$ cat config.mk
export PLATFORM = asap7
export DESIGN_NAME = id_ex_stage
export DESIGN_NICKNAME = d
export VERILOG_FILES = /design/src/rtl/pipe_pkg.sv /design/src/rtl/load_use_detect.sv /design/src/rtl/id_ex_stage.sv
export SDC_FILE = /design/constraint.sdc
export NUM_CORES = 1
export LEC_CHECK = 0
export BUFFER_PORTS_ARGS = -buffer_cell BUFx2_ASAP7_75t_R
export CORE_ASPECT_RATIO = 0.75
export CORE_UTILIZATION = 25
export CORNER = TC
export CTS_CLUSTER_SIZE = 12
export DETAILED_ROUTE_END_ITERATION = 10
export PLACE_DENSITY_LB_ADDON = 0.3
export SETUP_SLACK_MARGIN = 50.0
export SLEW_MARGIN = 40
export SYNTH_ARGS = -nofsm -noshare
export SYNTH_HDL_FRONTEND = slang
export SYNTH_SLANG_ARGS = --single-unit
$ cat constraint.sdc
# times in ps, capacitances in fF
create_clock -name clk -period 270 [get_ports clk]
set_clock_uncertainty 20 [all_clocks]
set_input_delay 13.5 -clock clk [delete_from_list [all_inputs] [get_ports clk]]
set_output_delay 13.5 -clock clk [all_outputs]
set_load 1 [all_outputs]
$ cat src/rtl/pipe_pkg.sv
// Shared pipeline types and widths for the 5-stage MIPS datapath.
// The control bundle and its bubble value are reused by every
// inter-stage register that carries EX/MEM/WB control.
package pipe_pkg;

  localparam int DATA_W  = 32;
  localparam int REG_W   = 5;
  localparam int ALUOP_W = 4;

  typedef struct packed {
    logic               regWrite;
    logic               memRead;
    logic               memWrite;
    logic               memToReg;
    logic               aluSrc;
    logic [ALUOP_W-1:0] aluOp;
  } ctrl_t;

  // A bubble must not write the register file or memory; all-zero does that.
  localparam ctrl_t CTRL_BUBBLE = '0;

endpackage

$ cat src/rtl/load_use_detect.sv
// Load-use hazard detector: the instruction in EX is a load whose
// destination (never r0) is a source of the instruction sitting in ID.
// Purely combinational.
module load_use_detect #(
  parameter int REG_W = pipe_pkg::REG_W
) (
  input  logic             ex_mem_read,
  input  logic [REG_W-1:0] ex_rt,
  input  logic [REG_W-1:0] id_rs,
  input  logic [REG_W-1:0] id_rt,
  output logic             hz
);

  // r0 is hardwired to zero, so a load targeting it creates no dependence.
  always_comb begin
    hz = ex_mem_read && (ex_rt != '0) && ((ex_rt == id_rs) || (ex_rt == id_rt));
  end

endmodule

$ cat src/rtl/id_ex_stage.sv
// ID/EX pipeline register with load-use stall generation.
// Priority each edge: rst > ext_hold (freeze) > flush > hazard bubble > load.
// Optional macro STALL_COUNT_EN adds free-running stall/flush event counters
// (stall_cycles, flush_cycles); without it those ports do not exist.
import pipe_pkg::*;

module id_ex_stage #(
  parameter int DATA_W  = pipe_pkg::DATA_W,
  parameter int REG_W   = pipe_pkg::REG_W,
  parameter int ALUOP_W = pipe_pkg::ALUOP_W
) (
  input  logic               clk,
  input  logic               rst,
  input  logic               ext_hold,
  input  logic               flush,
  input  logic [REG_W-1:0]   IF_ID_rs,
  input  logic [REG_W-1:0]   IF_ID_rt,
  input  logic [REG_W-1:0]   IF_ID_rd,
  input  logic               id_regWrite,
  input  logic               id_memRead,
  input  logic               id_memWrite,
  input  logic               id_memToReg,
  input  logic               id_aluSrc,
  input  logic               id_regDst,
  input  logic [ALUOP_W-1:0] id_aluOp,
  input  logic [DATA_W-1:0]  id_rsData,
  input  logic [DATA_W-1:0]  id_rtData,
  input  logic [DATA_W-1:0]  id_imm,
  input  logic [DATA_W-1:0]  id_pc4,
  output logic [REG_W-1:0]   ID_EX_rs,
  output logic [REG_W-1:0]   ID_EX_rt,
  output logic [REG_W-1:0]   ID_EX_writeReg,
  output logic               ID_EX_regWrite,
  output logic               ID_EX_memRead,
  output logic               ID_EX_memWrite,
  output logic               ID_EX_memToReg,
  output logic               ID_EX_aluSrc,
  output logic [ALUOP_W-1:0] ID_EX_aluOp,
  output logic [DATA_W-1:0]  ID_EX_rsData,
  output logic [DATA_W-1:0]  ID_EX_rtData,
  output logic [DATA_W-1:0]  ID_EX_imm,
  output logic [DATA_W-1:0]  ID_EX_pc4,
  output logic               stall
`ifdef STALL_COUNT_EN
  ,
  output logic [31:0]        stall_cycles,
  output logic [31:0]        flush_cycles
`endif
);

  ctrl_t             ctrl_q;
  ctrl_t             id_ctrl;
  logic [REG_W-1:0]  rs_q;
  logic [REG_W-1:0]  rt_q;
  logic [REG_W-1:0]  wr_q;
  logic [DATA_W-1:0] rs_data_q;
  logic [DATA_W-1:0] rt_data_q;
  logic [DATA_W-1:0] imm_q;
  logic [DATA_W-1:0] pc4_q;
  logic              hz;

  load_use_detect #(
    .REG_W (REG_W)
  ) u_load_use_detect (
    .ex_mem_read (ctrl_q.memRead),
    .ex_rt       (rt_q),
    .id_rs       (IF_ID_rs),
    .id_rt       (IF_ID_rt),
    .hz          (hz)
  );

  // Bundle the decoded ID control into the shared control type.
  always_comb begin
    id_ctrl          = CTRL_BUBBLE;
    id_ctrl.regWrite = id_regWrite;
    id_ctrl.memRead  = id_memRead;
    id_ctrl.memWrite = id_memWrite;
    id_ctrl.memToReg = id_memToReg;
    id_ctrl.aluSrc   = id_aluSrc;
    id_ctrl.aluOp    = id_aluOp;
  end

  // A flush already squashes the dependent instruction, and a freeze holds
  // everything anyway, so neither needs the upstream stages to stall.
  always_comb begin
    stall = hz && !flush && !ext_hold;
  end

  // ID/EX register: freeze, bubble on flush or hazard, otherwise capture ID.
  always_ff @(posedge clk) begin
    if (rst) begin
      ctrl_q    <= CTRL_BUBBLE;
      rs_q      <= '0;
      rt_q      <= '0;
      wr_q      <= '0;
      rs_data_q <= '0;
      rt_data_q <= '0;
      imm_q     <= '0;
      pc4_q     <= '0;
    end else if (ext_hold) begin
      ctrl_q    <= ctrl_q;
      rs_q      <= rs_q;
      rt_q      <= rt_q;
      wr_q      <= wr_q;
      rs_data_q <= rs_data_q;
      rt_data_q <= rt_data_q;
      imm_q     <= imm_q;
      pc4_q     <= pc4_q;
    end else if (flush || hz) begin
      ctrl_q    <= CTRL_BUBBLE;
      rs_q      <= '0;
      rt_q      <= '0;
      wr_q      <= '0;
      rs_data_q <= '0;
      rt_data_q <= '0;
      imm_q     <= '0;
      pc4_q     <= '0;
    end else begin
      ctrl_q    <= id_ctrl;
      rs_q      <= IF_ID_rs;
      rt_q      <= IF_ID_rt;
      wr_q      <= id_regDst ? IF_ID_rd : IF_ID_rt;
      rs_data_q <= id_rsData;
      rt_data_q <= id_rtData;
      imm_q     <= id_imm;
      pc4_q     <= id_pc4;
    end
  end

  // Drive the registered fields onto the named outputs.
  always_comb begin
    ID_EX_rs       = rs_q;
    ID_EX_rt       = rt_q;
    ID_EX_writeReg = wr_q;
    ID_EX_regWrite = ctrl_q.regWrite;
    ID_EX_memRead  = ctrl_q.memRead;
    ID_EX_memWrite = ctrl_q.memWrite;
    ID_EX_memToReg = ctrl_q.memToReg;
    ID_EX_aluSrc   = ctrl_q.aluSrc;
    ID_EX_aluOp    = ctrl_q.aluOp;
    ID_EX_rsData   = rs_data_q;
    ID_EX_rtData   = rt_data_q;
    ID_EX_imm      = imm_q;
    ID_EX_pc4      = pc4_q;
  end

`ifdef STALL_COUNT_EN
  // Event counters; a flush during a freeze is not counted because the
  // flush source holds it until the freeze ends and it is counted then.
  always_ff @(posedge clk) begin
    if (rst) begin
      stall_cycles <= '0;
      flush_cycles <= '0;
    end else begin
      if (stall) stall_cycles <= stall_cycles + 32'd1;
      if (flush && !ext_hold) flush_cycles <= flush_cycles + 32'd1;
    end
  end
`endif

endmodule

==> results of run 1 <==
## state kept, by name (all words and copies together) (netlist names), 4 cells and up
register and count:
ID_EX_writeReg 5, ID_EX_imm 32, ID_EX_rt 5, ID_EX_aluOp 4
ID_EX_pc4 32, ID_EX_rtData 32, ID_EX_rs 5, ID_EX_rsData 32
## worst max-delay path, stage by stage (launching register included)
cell and delay, ps:
DFFHQNx1 62, XNOR2x2 41, OR5x1 46, AO221x2 39, BUFx3 21, BUFx6f 21, BUFx6f 20, BUFx12f 20
BUFx16f 23, AO32x1 28
## area by class of cell
type                       count  area, um2  share of cell area, %
sequential                   152       44.3                   30.3
clock buffer                  28       5.02                   3.43
multi-input combinational    185       21.5                   14.7
tap                          110       3.21                   2.19
timing repair buffer         797       65.2                   44.6
inverter                     154       6.78                   4.63
clock inverter                 4      0.292                  0.199
## metrics by stage
| stage | worst slack, ps | cells | cell area, um2 | setup TNS, ps |
|---|---|---|---|---|
| global placement | -36.5 | 924 | 101 | -4462 |
| finish | -84.3 | 1430 | 146 | -10908 |
| global route | -95.6 | 1430 | 146 | -11633 |
| detailed placement | -38.5 | 924 | 101 | -4586 |
| CTS | -85.9 | 1173 | 124 | -8447 |
| floorplan | -23.8 | 540 | 76.9 | -2719 |
## timing repair
| item | 4_1_cts | 5_1_grt |
|---|---|---|
| gates resized for setup | 43 | 43 |
| setup buffers | 10 | 2 |
| setup endpoints to repair | 158 | 159 |
| cloned | 11 | 14 |
| hold endpoints to repair | 152 | 152 |
| hold buffers | 196 | 241 |
| pin swaps | 22 | 137 |
## per-layer routing
metal | GRT usage (%) | up-vias | share of wire [%]
M3 | 13.8 | 728 | 46
M4 | 4.04 | 215 | 12
M7 | 0 | - | 0
M2 | 16.8 | 4457 | 35
M6 | 0 | 0 | 0
M1 | - | 3434 | -
M5 | 3.81 | 0 | 7.0
## worst paths after layout
kind	startpoint	to	slack, ps	cells after the start
worst min-delay path	IF_ID_rs[3]	ID_EX_rs[3]$_SDFFE_PP0N_	-47	3
worst min register to register	ID_EX_imm[6]$_SDFFE_PP0N_	ID_EX_imm[6]$_SDFFE_PP0N_	43	2
worst max register to register	ID_EX_rt[1]$_SDFFE_PP0N_	ID_EX_rtData[26]$_SDFFE_PP0N_	-84	9
worst max-delay path	ID_EX_rt[1]$_SDFFE_PP0N_	ID_EX_rtData[26]$_SDFFE_PP0N_	-84	9
## kinds of logic (layout without fill, tap and decap cells)
kind of cell | count (synthesis) | in the layout
compound gates | 158 | 158
xor+xnor | 10 | 10
buf+inv | 203 | 983
flops | 152 | 152
simple gates | 17 | 17
## layout by cell type (no fill, tap or decap)
master	Yosys	final
BUFx4f	0	5
BUFx24	0	3
AO32x1	152	152
OR2x2	1	1
NOR2x1	2	1
NOR2x2	0	1
BUFx12f	1	22
BUFx10	0	18
AND4x1	1	1
AO221x2	0	1
AND2x2	11	11
BUFx4	0	1
BUFx3	0	16
BUFx16f	0	4
XNOR2x2	10	10
BUFx2	40	742
OR5x1	2	2
INVx1	154	151
BUFx6f	8	14
INVx2	0	3
DFFHQNx1	152	152
INVx3	0	4
AO21x1	5	5
## power by group through the flow
stage / Clock, W / Combinational [W] / Sequential, W
2_1_floorplan: 0 / 0.0000692 / 0.000730
3_3_place_gp: 0 / 0.000147 / 0.000730
3_5_place_dp: 0 / 0.000147 / 0.000730
4_1_cts: 0.000649 / 0.000197 / 0.000709
5_1_grt: 0.000669 / 0.000272 / 0.000709
6_report: 0.000638 / 0.000261 / 0.000709
==> flow_summary.toml, run 1 <==
[yosys]
yosysTopAreaCell = "DFFHQNx1"
yosysWarnings = 1
syn_avg_cell_area_um2 = 0.142
synth_seq_cells = 152
synthArstFlopShare_pct = 0
syn_nets = 697
yosysSeqAreaShare_pct = 57.7
yosysUniqueCellTypes = 14
synthFlopType = "DFFHQNx1"
synthXorXnorAreaFrac_pct = 2.09
synthAdderAreaFrac_pct = 0
synth-compound-area-share_pct = 23.8
syn_inst = 540
synthSimpleGateAreaFrac_pct = 2.03
ys_top_cells_by_count = "INVx1, AO32x1, DFFHQNx1"
synth_top_area_share_pct = 57.7
yosys-top-cells-area = "DFFHQNx1, AO32x1, INVx1, BUFx2, XNOR2x2"
synth_area_um2 = 76.9
synth_comb_area_leader = "compound AO/OA/AOI/OAI gates"
yosysMostFrequentCell = "INVx1"

[cells_and_area]
num_antenna_cells = 0
fillers = 1341
fin_nets = 1464
drive_gt1_share_pct = 64.8
fin_util_pct = 48.8
area_delta_synth_final_pct = 90.4

[drt]
drt_iter0_drc = 255
route.m4.wl_um = 345
first_pass_iters = 4
routedWlPerCell_um = 2.07
drc = 0
antenna_left = 0
route.m3.wl_um = 1370
viasPerCell = 6.18
wirelength_um = 2960
vias = 8834
m2_length_um = 1040

[floorplan]
start_util_pct = 25.6
die_width_um = 22.2
ios = 310
die_height_um = 17.2
core-area_um2 = 300
rows = 55
dieArea_um2 = 382

[clock_network]
cts_sinks = 152
insertion_delay_ps = 84
path_clk_slew_ps = 15
cts_tree = "done"
cts_buffers = 17
ctsLongestPathBuffers = 2
cts.htree.levels = 4
cts-root-buf = "BUFx4"

[pwr]
powerDensity_nw_per_um2 = 11000
p_clk_share_pct = 39.7
power_w = 0.00161
ir_worst_vdd_mv = 3.90
intPower_w = 0.00124
share_comb_of_total_power_pct = 16.2
seqPwrFrac_pct = 44.1
switchingPower_w = 0.000365
leakage_nw = 156
sw_frac_of_total_pct = 22.7

[min_path]
hp-class = "primary input to flip-flop"

[placed_design]
dpl.hpwl_um = 1560
portBuffers = 309
gp_congestion = 0.553

[outcome]
violations = "hold timing, setup timing"
status = "finished, violations left"

[global_routing]
grt_max_degree = 105
grt_pass1_vias = 7094
grt.total_usage_pct = 7.76
grt_pass1_wl_um = 3770
overflow = 0

[sta]
period_minus_slack_ps = 354
fmax_ghz = 2.82
tightestPinTransition_ps = 220
drv_slew = 0
hold_viol_final = 106
setup_violations = 153
setup_ws_ps = -84.3
fin_crit_sh_pct = 131
rsz0062_at_grt = "yes"
slew_headroom_pct = 31.4
holdWs_ps = -46.6

[worst_setup_path]
startpoint_type = "flip-flop"
critPathKind = "flip-flop to flip-flop"
critPathMaxFanout = 7
cp-end-kind = "flip-flop"
required_ps = 324
worstPathArrival_ps = 409

[job]
maxCapViolCount = 0
Note: power is estimated with default switching activity, not from simulation.
==> inputs of run 2 (changes only) <==
Settings changed: ABC_AREA set to 1.
==> run 2 against run 1 <==
The run still ends with hold timing, setup timing unresolved. Non-clock buffer count grew 176. Synthesized area grew 51%. Sequential share of layout area shrank 9.3 points. Critical path type unchanged. Critical endpoint is now ID_EX_rsData[29]$_SDFFE_PP0N_.
==> flow_summary.toml, run 2 <==
[outcome]
status = "finished, violations left"
violations = "hold timing, setup timing"

[placed_design]
gp_congestion = 0.551
dpl.hpwl_um = 2270
portBuffers = 309
dp_slack_ps = -27.0

[cells_and_area]
drive_gt1_share_pct = 61.9
num_antenna_cells = 0
fin_nets = 1943
layout_common_cells = "BUFx2, NAND2x1, AOI21x1"
area_delta_synth_final_pct = 81.4
final_common_cell = "BUFx2"

[worst_setup_path]
startpoint_type = "flip-flop"
critical_path.top_delay_family = "buffers and inverters"
critPathMaxFanout = 8
worstPathArrival_ps = 358
cp-end-kind = "flip-flop"
worst-path-buf-inv = 5
critical_path.slowest_cell = "DFFHQNx1"
path_depth = 10
required_ps = 314
critPathKind = "flip-flop to flip-flop"
crit_path_cell_trace = "BUFx3, AND4x1, AOI21x1, BUFx3, OAI21x1, BUFx6f, BUFx6f, BUFx12f, NAND3x1, AOI21x1"
r2r_cells = 10
cpPeakStageDelay_ps = 63

[floorplan]
rows = 68
start_util_pct = 25.5
die_width_um = 26.9
dieArea_um2 = 556
core-area_um2 = 456
ios = 310
die_height_um = 20.7

[yosys]
synthFlopType = "DFFHQNx1"
synthArstFlopShare_pct = 0
syn_inst = 861
syn_nets = 1018
syn_avg_cell_area_um2 = 0.135
yosysSeqAreaShare_pct = 38.1
synth_area_um2 = 116
synth_seq_cells = 152
yosys-top-cells-area = "DFFHQNx1, NAND3x1, AOI21x1, NAND2x1, INVx1"
yosysTopAreaCell = "DFFHQNx1"
ys_top_cells_by_count = "INVx1, NAND2x1, AOI21x1, NAND3x1, DFFHQNx1"
synth_top_area_share_pct = 38.1
yosysWarnings = 1
yosysUniqueCellTypes = 18

[drt]
viasPerCell = 5.86
vias = 11333
routedWlPerCell_um = 2.00
first_pass_iters = 4
antenna_left = 0
drc = 0
drt_iter0_drc = 159
wirelength_um = 3870

[sta]
setup_violations = 153
period_minus_slack_ps = 314
setup_ws_ps = -43.6
slew_headroom_pct = 48.7
drv_slew = 0
fmax_ghz = 3.19
fin_crit_sh_pct = 116
holdWs_ps = -20.4
rsz0062_at_grt = "yes"
hold_viol_final = 18
tightestPinTransition_ps = 164

[clock_network]
cts.htree.levels = 4
cts-root-buf = "BUFx8"
ctsLongestPathBuffers = 2
cts_buffers = 17
path_clk_slew_ps = 13
cts_sinks = 152
cts_tree = "done"
insertion_delay_ps = 82

[pwr]
powerDensity_nw_per_um2 = 9270
ir_worst_vdd_mv = 4.66
leakage_nw = 204

[global_routing]
grt_pass1_wl_um = 4950
overflow = 0
grt_pass1_vias = 9225
grt_max_degree = 47
grt.total_usage_pct = 7.13

[job]
maxCapViolCount = 0

[min_path]
hp-class = "primary input to flip-flop"
worstHoldPathCells = 5
## run 2: cell types whose count changed after synthesis, moves of 2 or more
| cell | previous run | this run |
|---|---|---|
| NAND2x1 | 0 | 155 |
| BUFx3 | 0 | 2 |
| AO21x1 | 5 | 0 |
| BUFx5 | 0 | 2 |
| AND2x2 | 11 | 0 |
| XOR2x2 | 0 | 9 |
| XNOR2x2 | 10 | 1 |
| AO32x1 | 152 | 0 |
| AOI21x1 | 0 | 153 |
| OA21x2 | 0 | 10 |
| OR5x1 | 2 | 0 |
| BUFx2 | 40 | 45 |
| NAND3x1 | 0 | 153 |
| BUFx4 | 0 | 9 |
## run 2: power by group
group | switching, W | internal (W) | total (W)
combinational | 0.000207 | 0.000232 | 0.000439
clock | 0.000330 | 0.000476 | 0.000806
sequential | 0.00000791 | 0.000702 | 0.000710
total | 0.000545 | 0.00141 | 0.00195
## run 2: through the flow
step	util (%)	std cells	area [um2]	setup TNS (ps)	power [W]
after global placement	31.3	1285	143	-2524	0.000984
after global routing	46.3	1935	211	-6374	0.00201
after detailed placement	31.3	1285	143	-2603	0.000984
final	46.3	1935	211	-5040	0.00195
after CTS	39.2	1603	179	-5135	0.00186
after floorplan	-	861	117	-567	0.000883
## run 2: routing by layer
metal | wire, um | part of all wire [%] | vias to the layer above | track usage (%)
M7 | 0 | 0 | - | 0
M3 | 1800 | 47 | 719 | 11.7
M5 | 174 | 4.5 | 2 | 2.36
M1 | - | - | 4470 | -
M4 | 430 | 11 | 187 | 4.40
M6 | 0 | 0 | 0 | 0
M2 | 1460 | 38 | 5955 | 16.9
## run 2: worst paths after layout
| check | startpoint | endpoint | slack, ps |
|---|---|---|---|
| worst min register to register | ID_EX_rsData[8]$_SDFFE_PP0N_ | ID_EX_rsData[8]$_SDFFE_PP0N_ | 46 |
| worst max register to register | ID_EX_rt[1]$_SDFFE_PP0N_ | ID_EX_rsData[29]$_SDFFE_PP0N_ | -44 |
| worst min-delay path | id_pc4[14] | ID_EX_pc4[14]$_SDFFE_PP0N_ | -20 |
| worst max-delay path | ID_EX_rt[1]$_SDFFE_PP0N_ | ID_EX_rsData[29]$_SDFFE_PP0N_ | -44 |
## run 2: repair_timing
item,CTS,global route
endpoints found under the setup margin,159,159
resized for setup,90,67
endpoints found under the hold margin,152,152
gates cloned,10,3
hold buffers,268,323
setup buffers,8,6
pin swaps,2,17
## run 2: final cells by class
cell class	count	area, um2
inverter	155	6.84
clock inverter	12	1.31
fill	1958	245
multi-input combinational	487	70.4
clock buffer	20	5.79
tap	136	3.97
sequential	152	44.3
timing repair buffer	973	78.3
## run 2: worst reg2reg max path, delay by kind of cell (launching register included)
| kind | cells | stage delay [ps] |
|---|---|---|
| buffers and inverters | 5 | 125 |
| DFF | 1 | 63 |
| and+or+nand+nor | 2 | 49 |
| AOI/OAI and AO/OA | 3 | 42 |
## run 2: cell families (layout without fill, tap and decap cells)
group	after synthesis	in the layout	share of synthesized area, %
buffers and inverters	222	1160	10.9
AND/OR/NAND/NOR	312	312	33.1
XOR/XNOR	10	10	1.38
AO/OA/AOI/OAI	165	165	16.4
flip-flops	152	152	38.1
==> inputs of run 3 (changes only) <==
Settings changed: SKIP_LAST_GASP set to 1.
==> run 3 against run 2 <==
The flow still finishes with violations (hold timing, setup timing). Routed wire length barely moved. Sequential power hardly changed. Critical path depth unchanged. Critical endpoint unchanged. Largest cell class unchanged.
==> flow_summary.toml, run 3 (synthesis results as in run 2) <==
[outcome]
status = "finished, violations left"
violations = "hold timing, setup timing"

[pwr]
leakage_nw = 204
powerDensity_nw_per_um2 = 9270
ir_worst_vdd_mv = 4.66

[clock_network]
cts.htree.levels = 4
insertion_delay_ps = 82
path_clk_slew_ps = 13
ctsLongestPathBuffers = 2
cts_sinks = 152
cts_buffers = 17
cts_tree = "done"
cts-root-buf = "BUFx8"

[floorplan]
core-area_um2 = 456
die_width_um = 26.9
rows = 68
start_util_pct = 25.5
die_height_um = 20.7
dieArea_um2 = 556
ios = 310

[placed_design]
gp_congestion = 0.551
placed_area_um2 = 143
placed_cells = 1285
portBuffers = 309
dpl.hpwl_um = 2270
dp_slack_ps = -27.0

[job]
maxCapViolCount = 0

[global_routing]
grt_pass1_vias = 9223
m4_usage_pct = 4.38
gr-usage-m3_pct = 11.7
grt_util_m2_pct = 17.0
top_usage_layer = "M2"
overflow = 0
grt_max_degree = 47
grt_pass1_wl_um = 4950
grt.total_usage_pct = 7.13

[drt]
first_pass_iters = 4
vias = 11356
drt_iter0_drc = 166
drc = 0
routedWlPerCell_um = 2.00
antenna_left = 0
wirelength_um = 3880
viasPerCell = 5.87

[cells_and_area]
fin_nets = 1943
num_antenna_cells = 0
layout_common_cells = "BUFx2, NAND2x1, AOI21x1"
stdcell_count = 1935
drive_gt1_share_pct = 61.9
area_delta_synth_final_pct = 81.4
fin_area_um2 = 211
final_common_cell = "BUFx2"

[sta]
setup_violations = 153
tightestPinTransition_ps = 164
fin_crit_sh_pct = 116
setup_ws_ps = -43.6
fmax_ghz = 3.19
slew_headroom_pct = 48.7
drv_slew = 0
hold_viol_final = 17
rsz0062_at_grt = "yes"
period_minus_slack_ps = 314
holdWs_ps = -20.2

[worst_setup_path]
critPathMaxFanout = 8
regToRegSetupSlack_ps = -44
critPathKind = "flip-flop to flip-flop"
required_ps = 315
worstPathArrival_ps = 358
cp-end-kind = "flip-flop"
startpoint_type = "flip-flop"

[min_path]
hp-class = "primary input to flip-flop"
-- run 3: what timing repair did --
action | CTS | global route
endpoints found under the hold margin | 152 | 152
gates cloned | 10 | 3
resized for setup | 89 | 68
setup buffers | 8 | 6
pin swaps | 2 | 17
endpoints found under the setup margin | 159 | 159
hold buffers | 268 | 323
-- run 3: layout make-up --
cell class	count	area [um2]
clock inverters	12	1.31
multi-input cells	487	70.4
fillers	1958	245
flip-flops and latches	152	44.3
repair buffers	973	78.3
clock buffers	20	5.79
well taps	136	3.97
inverters	155	6.84
-- run 3: final timing paths --
check | end | depth (start not counted) | start
worst max-delay path | ID_EX_rsData[29]$_SDFFE_PP0N_ | 10 | ID_EX_rt[1]$_SDFFE_PP0N_
worst min-delay path | ID_EX_pc4[14]$_SDFFE_PP0N_ | 5 | id_pc4[14]
worst min register to register | ID_EX_rsData[8]$_SDFFE_PP0N_ | 3 | ID_EX_rsData[8]$_SDFFE_PP0N_
worst max register to register | ID_EX_rsData[29]$_SDFFE_PP0N_ | 10 | ID_EX_rt[1]$_SDFFE_PP0N_
-- run 3: power by group --
| group | switching, W | internal (W) |
|---|---|---|
| registers | 0.00000792 | 0.000702 |
| logic | 0.000207 | 0.000232 |
| clock network | 0.000330 | 0.000476 |
| total | 0.000545 | 0.00141 |
-- run 3: routing by layer --
layer | vias to the layer above | routed length [um] | share of wire (%)
M6 | 0 | 0 | 0
M1 | 4470 | - | -
M7 | - | 0 | 0
M4 | 186 | 429 | 11
M5 | 2 | 173 | 4.5
M3 | 723 | 1800 | 47
M2 | 5975 | 1470 | 38
-- run 3: through the flow --
stage | power [W] | utilization, % | setup TNS (ps) | hold WS, ps
floorplan | 0.000883 | - | -567 | 4.96
finish | 0.00195 | 46.3 | -5058 | -20.2
global placement | 0.000984 | 31.3 | -2524 | 23.7
CTS | 0.00186 | 39.2 | -5135 | -59.9
global route | 0.00201 | 46.3 | -6374 | -23.9
detailed placement | 0.000984 | 31.3 | -2603 | 24.3
-- run 3: worst max-delay path, stage by stage, from the launching register on --
cell      delay, ps
DFFHQNx1         63
BUFx3            25
AND4x1           31
AOI21x1          13
BUFx3            21
OAI21x1          13
BUFx6f           33
BUFx6f           22
BUFx12f          21
NAND3x1          14
AOI21x1          15
